===== src/rtl/alu.sv =====
// Single-cycle ALU with registered result and Zero flag (one cycle latency).
// Optional Negative/Carry/Overflow flags are built when ALU_EXT_FLAGS_EN is defined.
module alu #(
    parameter int WIDTH = 32
) (
    input  logic             clk,
    input  logic             reset,
    input  logic [WIDTH-1:0] SrcA,
    input  logic [WIDTH-1:0] SrcB,
    input  logic [3:0]       ALUControl,
    output logic [WIDTH-1:0] ALUResult,
    output logic             Zero
`ifdef ALU_EXT_FLAGS_EN
    ,
    output logic             Negative,
    output logic             Carry,
    output logic             Overflow
`endif
);

    localparam logic [3:0] OP_ADD  = 4'b0000;
    localparam logic [3:0] OP_SUB  = 4'b1000;
    localparam logic [3:0] OP_SLL  = 4'b0001;
    localparam logic [3:0] OP_SLT  = 4'b0010;
    localparam logic [3:0] OP_SLTU = 4'b0011;
    localparam logic [3:0] OP_XOR  = 4'b0100;
    localparam logic [3:0] OP_SRL  = 4'b0101;
    localparam logic [3:0] OP_SRA  = 4'b1101;
    localparam logic [3:0] OP_OR   = 4'b0110;
    localparam logic [3:0] OP_AND  = 4'b0111;

    logic [4:0]       shamt;
    logic [WIDTH-1:0] result_d, result_q;
    logic             zero_d, zero_q;

    // Only the low five bits of SrcB steer the shifter.
    assign shamt = SrcB[4:0];

    always_comb begin
        result_d = '0;
        case (ALUControl)
            OP_ADD:  result_d = SrcA + SrcB;
            OP_SUB:  result_d = SrcA - SrcB;
            OP_SLL:  result_d = SrcA << shamt;
            OP_SLT:  result_d[0] = ($signed(SrcA) < $signed(SrcB));
            OP_SLTU: result_d[0] = (SrcA < SrcB);
            OP_XOR:  result_d = SrcA ^ SrcB;
            OP_SRL:  result_d = SrcA >> shamt;
            OP_SRA:  result_d = $signed(SrcA) >>> shamt;
            OP_OR:   result_d = SrcA | SrcB;
            OP_AND:  result_d = SrcA & SrcB;
            default: result_d = '0;
        endcase
        zero_d = (result_d == '0);
    end

    always_ff @(posedge clk) begin
        if (reset) begin
            result_q <= '0;
            zero_q   <= 1'b1;
        end else begin
            result_q <= result_d;
            zero_q   <= zero_d;
        end
    end

    assign ALUResult = result_q;
    assign Zero      = zero_q;

`ifdef ALU_EXT_FLAGS_EN
    logic [WIDTH:0] add_ext, sub_ext;
    logic           negative_d, negative_q;
    logic           carry_d, carry_q;
    logic           overflow_d, overflow_q;

    // Subtraction as A + ~B + 1, so the carry-out is the inverted borrow.
    always_comb begin
        add_ext    = {1'b0, SrcA} + {1'b0, SrcB};
        sub_ext    = {1'b0, SrcA} + {1'b0, ~SrcB} + {{WIDTH{1'b0}}, 1'b1};
        negative_d = result_d[WIDTH-1];
        carry_d    = 1'b0;
        overflow_d = 1'b0;
        if (ALUControl == OP_ADD) begin
            carry_d    = add_ext[WIDTH];
            overflow_d = (SrcA[WIDTH-1] == SrcB[WIDTH-1]) &&
                         (add_ext[WIDTH-1] != SrcA[WIDTH-1]);
        end else if (ALUControl == OP_SUB) begin
            carry_d    = sub_ext[WIDTH];
            overflow_d = (SrcA[WIDTH-1] != SrcB[WIDTH-1]) &&
                         (sub_ext[WIDTH-1] != SrcA[WIDTH-1]);
        end
    end

    always_ff @(posedge clk) begin
        if (reset) begin
            negative_q <= 1'b0;
            carry_q    <= 1'b0;
            overflow_q <= 1'b0;
        end else begin
            negative_q <= negative_d;
            carry_q    <= carry_d;
            overflow_q <= overflow_d;
        end
    end

    assign Negative = negative_q;
    assign Carry    = carry_q;
    assign Overflow = overflow_q;
`endif

endmodule


===== config.mk =====
export PLATFORM = asap7
export DESIGN_NAME = alu
export DESIGN_NICKNAME = d
export VERILOG_FILES = /design/src/rtl/alu.sv
export SDC_FILE = /design/constraint.sdc
export NUM_CORES = 1
export LEC_CHECK = 0
export BUFFER_PORTS_ARGS = -buffer_cell BUFx2_ASAP7_75t_R
export CORE_MARGIN = 1
export CORE_UTILIZATION = 55
export CORNER = TC
export CTS_CLUSTER_SIZE = 28
export DETAILED_ROUTE_END_ITERATION = 12
export GPL_TIMING_DRIVEN = 0
export HOLD_SLACK_MARGIN = 8.0
export PLACE_DENSITY = 0.72
export SLEW_MARGIN = 30
export SYNTH_ARGS = -nofsm -noshare
export SYNTH_HDL_FRONTEND = slang
export SYNTH_SLANG_ARGS = --single-unit

===== constraint.sdc =====
# times in ps, capacitances in fF
create_clock -name clk -period 773 [get_ports clk]
set_input_delay 0 -clock clk [delete_from_list [all_inputs] [get_ports clk]]
set_output_delay 0 -clock clk [all_outputs]
set_load 2 [all_outputs]

==> results.txt, run 1 <==
The power density relative to cell area is roughly 2100 nW/um2. The critical path data arrival time came out at around 640 ps. The mean area per synthesized cell is about 0.11 um2. The post-layout total power came out at 0.000413 W. The share of the Yosys chip area taken by registers is 0.0511. The die is slightly above 20 um wide.

The final RePlAce weighted congestion is about 0.8. The repair_antennas step left the layout with diodes totalling 0. The tree is rooted in a BUFx4. In this run, synthesis produced a sequential element count of 33. The number of distinct library cell variants in the gate-level netlist after synthesis came out at 48. The floorplan has 68 rows.

The routed wire length per instance is 3.69 um. The starting utilization of the core area came out at 0.555. The synthesized net count came out at 1829. Together, buffers and inverters on the worst path number 4. The share of the synthesized area in the top cell type came out at 0.106. The number of H-tree levels is 2. In the final routing, the length of wire on M2 measures slightly below 2000 um. The aggregate routed wire length came out at around 7300 um. The instance count along the most critical hold path came out at 5. Synthesis produced ~1800 cells. Entering global routing, the biggest net connects 11 pins. The total congestion overflow after global routing is 0. The critical path is of the in -> reg type.

In the global route stage, overall resource usage came out at 0.202. The achievable clock frequency is ~1700 MHz. The estimated wirelength of the detail-placed design came out at between 5000 and 6000 um. The peak ir drop on the vdd network came out at 0.556 mV.

The run finished with clean final reports. The predominant post-synthesis flop cell is DFFHQNx1. The final hold violation count is 0. Setup violations remaining at the end of the flow were counted as 0. The layout overhead on the synthesized area came out at 5.38%. Sorting the synthesized cells by how often they occur yields OA211x2 (171), AO21x1 (138), NAND2x1 (131). The core utilization of the finished layout came out at 0.585. The critical path launch point type is an input port. The beginning of the worst hold path is reset.

The number of global-route vias before repair was 16793. The post-layout instance count excluding filler cells came out at a little under 2000. TritonCTS built the clock tree. The die covers approximately 420 um2.

The shortest period the worst path allows came out at 593 ps. The wire length of the first global-routing pass is between 10000 and 15000 um. The number of clock sinks seen by CTS is 33.

Of the available clock period, the critical path in the final layout requires 0.768. The count of final max-slew check failures was 0. The fraction of synthesis flops using an asynchronous set or reset pin came out at 0. The number of optimization iterations in the first detailed-route pass is 4. Summed over all failing endpoints, the final setup total negative slack is 0 ps. The measured slew at the worst slew-check pin came out at 113 ps. The remaining antenna violation count after routing is 0. The post-layout worst setup margin is between 150 and 200 ps. The worst setup slack after placement is about 130 ps.

The worst endpoint required time came out at approximately 800 ps. After clock tree synthesis, the setup repair step added 0 buffers. After clock tree synthesis, the clock-pin slew on the worst setup and hold paths is about 19 ps. Of all nets on the critical path, the largest fanout is 10. In the detailed route, the total length drawn on M4 is roughly 1400 um. The delay of the slowest critical-path stage is around 51 ps. The count of port buffers added during placement came out at 71. The most frequent cell after synthesis is OA211x2. The count of yosys warnings during synthesis came out at 1.

The class of the tightest hold or removal check is in -> reg. The die is between 20 and 25 um tall. The number of violations reported at the end of detailed-routing iteration 0 is between 800 and 900. The worst slew slack as a fraction of its limit came out at 0.647. Setup repair after global routing left no endpoint under its margin. Wire segments on M3 add up to around 3300 um in the final route.

The endpoint type of the worst setup path is a flop. The proportion of layout cells with a drive suffix above 1 came out at 0.484. The tool flagged a number of max-cap violations equal to 0. The total CTS buffers is 5. Ranked by total cell area, the synthesized netlist is headed by OA211x2 (11%), AO21x1 (6.4%), NAND2x1 (6.1%), OA21x2 (6.0%), AND2x2 (5.9%). The area of the core region came out at approximately 340 um2. Pin placement for this block handled 103 I/O pins. In this design, the largest share of critical-path delay is due to compound AO/OA/AOI/OAI gates. The hold path endpoint is ALUResult[26]. The via count of the routed design came out at roughly 20000.

For this run, the post-layout net count is roughly 1900. Summed over all instances, the cell type with the most area after synthesis is OA211x2. The post-synth design cell area is between 150 and 200 um2. The static leakage is 161 nW. The signal on the critical path passes through BUFx2, BUFx2, BUFx2, AO21x1, AO31x2, AO21x1, AO21x1, AND3x1, OAI21x1, AND2x2, INVx1, MAJx2, MAJx2, FAx1, NOR2x1, AO32x1, NOR2x1, AND5x1, AND5x1, AO21x2. The slowest stage cell on the critical path is AND5x1. In the routed layout, each cell is associated on average with a via count of between 10 and 15. The number of placed instances, taps included is a little under 2000. In the routed design, unresolved DRC markers number 0. The number of buffers on the longest clock path came out at 2.
-- flip-flops by register name, summed over array words and instances, names as in the netlist --
signal,flops
ALUResult,32
Zero,1
-- through the flow --
step	hold slack, ps	instance area, um2
after floorplan	21.9	188
after global placement	24.1	197
after detailed placement	24.1	197
after CTS	12.0	198
after global routing	13.7	198
final	13.8	198
-- where the power goes --
part | switching [W] | total (W) | internal, W
clock network | 0.0000152 | 0.0000304 | 0.0000153
registers | 0.00000119 | 0.0000581 | 0.0000569
logic | 0.000182 | 0.000324 | 0.000142
total | 0.000199 | 0.000413 | 0.000214
-- layout make-up --
class / count / area [um2]
buffer: 157 / 12.9
clock buffer: 7 / 0.700
fill: 1932 / 141
inverter: 119 / 5.25
multi-input combinational: 1447 / 161
sequential: 33 / 9.62
tap: 136 / 3.97
timing repair buffer: 75 / 5.47
-- cell usage in the layout, fill, tap and decap left out, drive strengths merged, types with 5 or more instances in the layout --
cell type,synthesis,final
OAI21,50,50
OA31,10,10
BUF,157,239
AND4,34,34
OR5,8,8
AOI22,6,6
AO221,27,27
AOI21,39,39
OAI22,7,7
AND2,127,127
AO32,20,20
NAND3,5,5
AO211,16,16
INV,119,119
XNOR2,36,36
OA222,10,10
OR2,49,49
AND5,12,12
OA33,6,6
DFFHQN,33,33
OR3,94,94
OA21,110,110
OA211,171,171
MAJ,48,48
OR4,22,22
AO21,140,140
XOR2,28,28
NAND2,132,132
AND3,77,77
OA22,13,13
AO22,14,14
NOR2,72,72
AOI211,25,25
AO31,15,15
AOI221,11,11
-- worst max path at each step --
stage,from,end,slack [ps],depth (start not counted)
floorplan,SrcB[0],Zero,232,21
global placement,SrcB[1],Zero,135,20
detailed placement,SrcB[1],Zero,134,20
CTS,SrcB[1],Zero,194,20
global route,SrcB[1],Zero,174,20
finish,SrcB[1],Zero,180,20
-- cells by family after synthesis --
logic type,Yosys count,share of synthesized area
buffers and inverters,276,0.0965
xor gates and xnor gates,64,0.0547
DFF,33,0.0511
and+or+nand+nor,635,0.306
AOI/OAI and AO/OA,697,0.455
adders and majority gates,51,0.0367
-- per-layer routing --
| layer | track usage | part of all wire |
|---|---|---|
| M2 | 0.422 | 0.27 |
| M3 | 0.399 | 0.45 |
| M4 | 0.0788 | 0.20 |
| M5 | 0.0864 | 0.075 |
| M6 | 0.000153 | 0.0032 |
| M7 | 0.00272 | 0.0014 |
-- repair_timing --
action | in CTS | in global routing
gates resized for setup | 0 | 0
hold buffers | 4 | 0
endpoints found under the hold margin | 14 | 0
(Power assumes the default switching activity.)
==> inputs of run 2 (changes only) <==
--- a/config.mk
+++ b/config.mk
@@ -13,7 +13,7 @@
 export DETAILED_ROUTE_END_ITERATION = 12
 export GPL_TIMING_DRIVEN = 0
 export HOLD_SLACK_MARGIN = 8.0
-export PLACE_DENSITY = 0.72
+export PLACE_DENSITY = 0.74
 export SLEW_MARGIN = 30
 export SYNTH_ARGS = -nofsm -noshare
 export SYNTH_HDL_FRONTEND = slang
==> constraint.sdc (replaced) <==
# times in ps, capacitances in fF
create_clock -name clk -period 489 [get_ports clk]
set_input_delay 0 -clock clk [delete_from_list [all_inputs] [get_ports clk]]
set_output_delay 0 -clock clk [all_outputs]
set_load 2 [all_outputs]
==> run 2 against run 1 <==
Flip-flop and latch count did not move. Hold slack got worse by 0.59 ps. First-iteration DRC count fell by 7.3%. Core utilization rose by 0.64 points. Final area rose by 1.1%. Sequential share of layout area fell by 0.053 points. Non-clock buffer count rose by 4. Via count fell by 1.1%. Clock power rose by 110%.
==> results.txt, run 2 (same netlist as run 1, synthesis figures left out) <==
The share of total power in sequential cells came to 0.137 (-0.004). The total non-filler cell area in the finished layout is 201 um2 (+1.1%). The final RePlAce weighted congestion came out at 0.772 (-1.2%). The final hold violation count is 0 (unchanged). The starting utilization of the core area came out at 0.555 (unchanged). The multi-input combinational cell area came out at 161 um2 (+0.21%). The vertical die dimension is 20.5 um (unchanged). STA classifies the critical path startpoint as an input port. The routed wire length per instance came out at 3.64 um (-1.5%). The run finished with clean final reports.

In this design, the largest share of critical-path delay is due to compound AO/OA/AOI/OAI gates. The number of DRC violations after detailed routing is 0 (unchanged). The number of clock sinks seen by CTS came out at 33 (unchanged).

The number of H-tree levels came out at 2 (unchanged). The maximum fanout count along the critical path came out at 11 (+1). For hold timing, the worst endpoint is ALUResult[26]. The count of port buffers added during placement is 71 (unchanged). The via count of the routed design is 20008 (-1.1%). The number of top-level pins was 103 (unchanged).

The maximum number of pins on one net before global-route repair came to 14 (+3). The worst endpoint required time came to 532 ps (-283 ps). The count of final max-slew check failures is 0 (unchanged).

The slowest stage of the critical path is the XNOR2x2 cell. The routed length on M2 is 1880 um (-5.1%). The aggregate routed wire length came to 7200 um (-1.3%). The post-layout worst setup margin was 5.16 ps (-175 ps). The net switching power came out at 0.000315 W (+59%). Traced cell by cell, the critical path runs through BUFx2, XNOR2x2, NAND2x1, OR3x1, AND2x2, AO21x2, OAI21x1, AND2x2, INVx2, MAJx2, MAJx2, FAx1, AO221x1, INVx1, OA211x2, OA21x2, OA21x2, AND5x1, AO21x2. The number of violations of the max-capacitance limit came out at 0 (unchanged).

The overall global routing resource usage is 0.199 (-0.00293). The final net count came out at 1915 (+0.21%). The library cells used most frequently in the layout, excluding fill and tap cells, are BUFx2 (172), OA211x2 (171), AO21x1 (135). The worst path in the final design needs a cycle of roughly 480 ps, including I/O delays and setup. The critical path data arrival time is 527 ps (-109 ps). The M3 wirelength from detailed routing is 3220 um (-1.9%). The post-place instance area came out at 198 um2 (+0.44%). The number of global-route vias before repair is 16876 (+0.49%). The wire length on M4 is 1480 um (+3.1%). The buffers plus inverters on the worst setup path is 3 (-1).

The post-layout total power came out at 0.000672 W (+63%). The remaining antenna violation count after routing was 0 (unchanged). The instance count along the most critical hold path is 5 (unchanged). The setup-violating endpoint count in the final report was 0 (unchanged). The antenna diode count was 0 (unchanged).

The die area came out at 420 um2 (unchanged). The tightest min-delay check is of the in -> reg type. The post-layout instance count excluding filler cells was 1979 (+0.25%). The layout overhead on the synthesized area is 6.54%. The internal power component came to 0.000357 W (+67%). The flip-flop and latch area is 9.62 um2 (unchanged). The number of violations reported at the end of detailed-routing iteration 0 came out at 792 (-7.3%). The critical path in this run is classified as in -> reg. The switching portion of total power is 0.469 (-0.0121). The measured slew at the worst slew-check pin is 106 ps (-6.53 ps). The achievable clock frequency came out at 2070 MHz. The number of placed instances, taps included was 1963 (unchanged). The number of buffers on the longest clock path is 2 (unchanged). The delay of the slowest critical-path stage came out at 44 ps (-7 ps). The total CTS buffers is 5 (unchanged). The core utilization of the finished layout came out at 0.592 (+0.00645). The worst setup slack after placement came out at -124 ps (-259 ps). The peak ir drop on the vdd network was 1.10 mV (+99%). The die width is 20.5 um (unchanged). The count of fill cells added during filler insertion is 1937 (+0.26%). The number of cell rows came out at 68 (unchanged).

TritonCTS built the clock tree. The number of optimization iterations in the first detailed-route pass is 5 (+1). The cell sitting at the root of the clock tree is a BUFx4. The fraction of power consumed by combinational cells is 0.770 (-0.015). The wire length of the first global-routing pass was 10100 um (-1.1%). The period utilization is 0.989. The estimated wirelength of the detail-placed design came out at 5830 um (-1.6%). The static leakage was 165 nW (+2.4%). The commonest non-fill, non-tap cell in the layout is BUFx2. The mean number of vias per cell came out at 10.1 (-1.3%). The startpoint identified for the worst hold timing path is reset. The total congestion overflow after global routing is 0 (unchanged). The proportion of layout cells with a drive suffix above 1 is 0.493 (+0.00954).

The flip-flop count of the largest register, all copies and words added was 32 (unchanged). Signal routing reaches up to M7. The worst slew slack as a fraction of its limit came out at 0.667 (+0.0204). The power density relative to cell area was 3350 nW/um2 (+61%). The part of the total power dissipated in the clock network came out at 0.094 (+0.020). The area of the core region came to 339 um2 (unchanged).

The clock slew at the register clock pins of the worst setup and hold paths came out at 20 ps (about the same). The endpoint type of the worst setup path is a flop.
run 2: cell count changes in the layout (fill, tap and decap cells not counted), sizes merged:
cell	before	now
BUF	239	244
run 2: layout make-up:
class | instances | area share
Multi-Input combinational cell | 1447 | 0.802
Clock buffer | 8 | 0.00494
Buffer | 147 | 0.0643
Inverter | 119 | 0.0271
Timing Repair Buffer | 89 | 0.0341
Sequential cell | 33 | 0.0480
Tap cell | 136 | 0.0198
run 2: timing repair:
item                                    in CTS  in global routing
hold buffers                                 4                  0
hold endpoints to repair                    12                  0
setup buffers                                9                  5
pin swaps                                    9                  8
endpoints found under the setup margin       3                  1
resized for setup                           17                 19
run 2: routing by layer:
layer / GRT usage / vias to the layer above
M1: - / 6710
M2: 0.405 / 10066
M3: 0.392 / 2660
M4: 0.0891 / 540
M5: 0.0857 / 26
M6: 0.000458 / 6
M7: 0.00354 / -
run 2: how the worst max path moves through the flow:
| stage | start | end | cells past startpoint |
|---|---|---|---|
| 2_1_floorplan | SrcB[0] | Zero | 21 |
| 3_3_place_gp | SrcB[1] | Zero | 20 |
| 3_5_place_dp | SrcB[1] | Zero | 20 |
| 4_1_cts | SrcA[11] | Zero | 19 |
| 5_1_grt | SrcA[14] | Zero | 19 |
| 6_report | SrcA[14] | Zero | 19 |
run 2: power groups by stage:
stage / sequential, W / combinational [W] / clock [W]
2_1_floorplan: 0.0000947 / 0.000410 / 0
3_3_place_gp: 0.0000948 / 0.000495 / 0
3_5_place_dp: 0.0000949 / 0.000498 / 0
4_1_cts: 0.0000919 / 0.000502 / 0.0000626
5_1_grt: 0.0000921 / 0.000525 / 0.0000647
6_report: 0.0000918 / 0.000518 / 0.0000629
run 2: stage by stage:
step	setup TNS, ps	hold WS (ps)
floorplan	-23.1	21.9
global placement	-246	24.1
CTS	0	12.2
detailed placement	-256	24.6
global route	-0.0268	14.1
finish	0	13.2
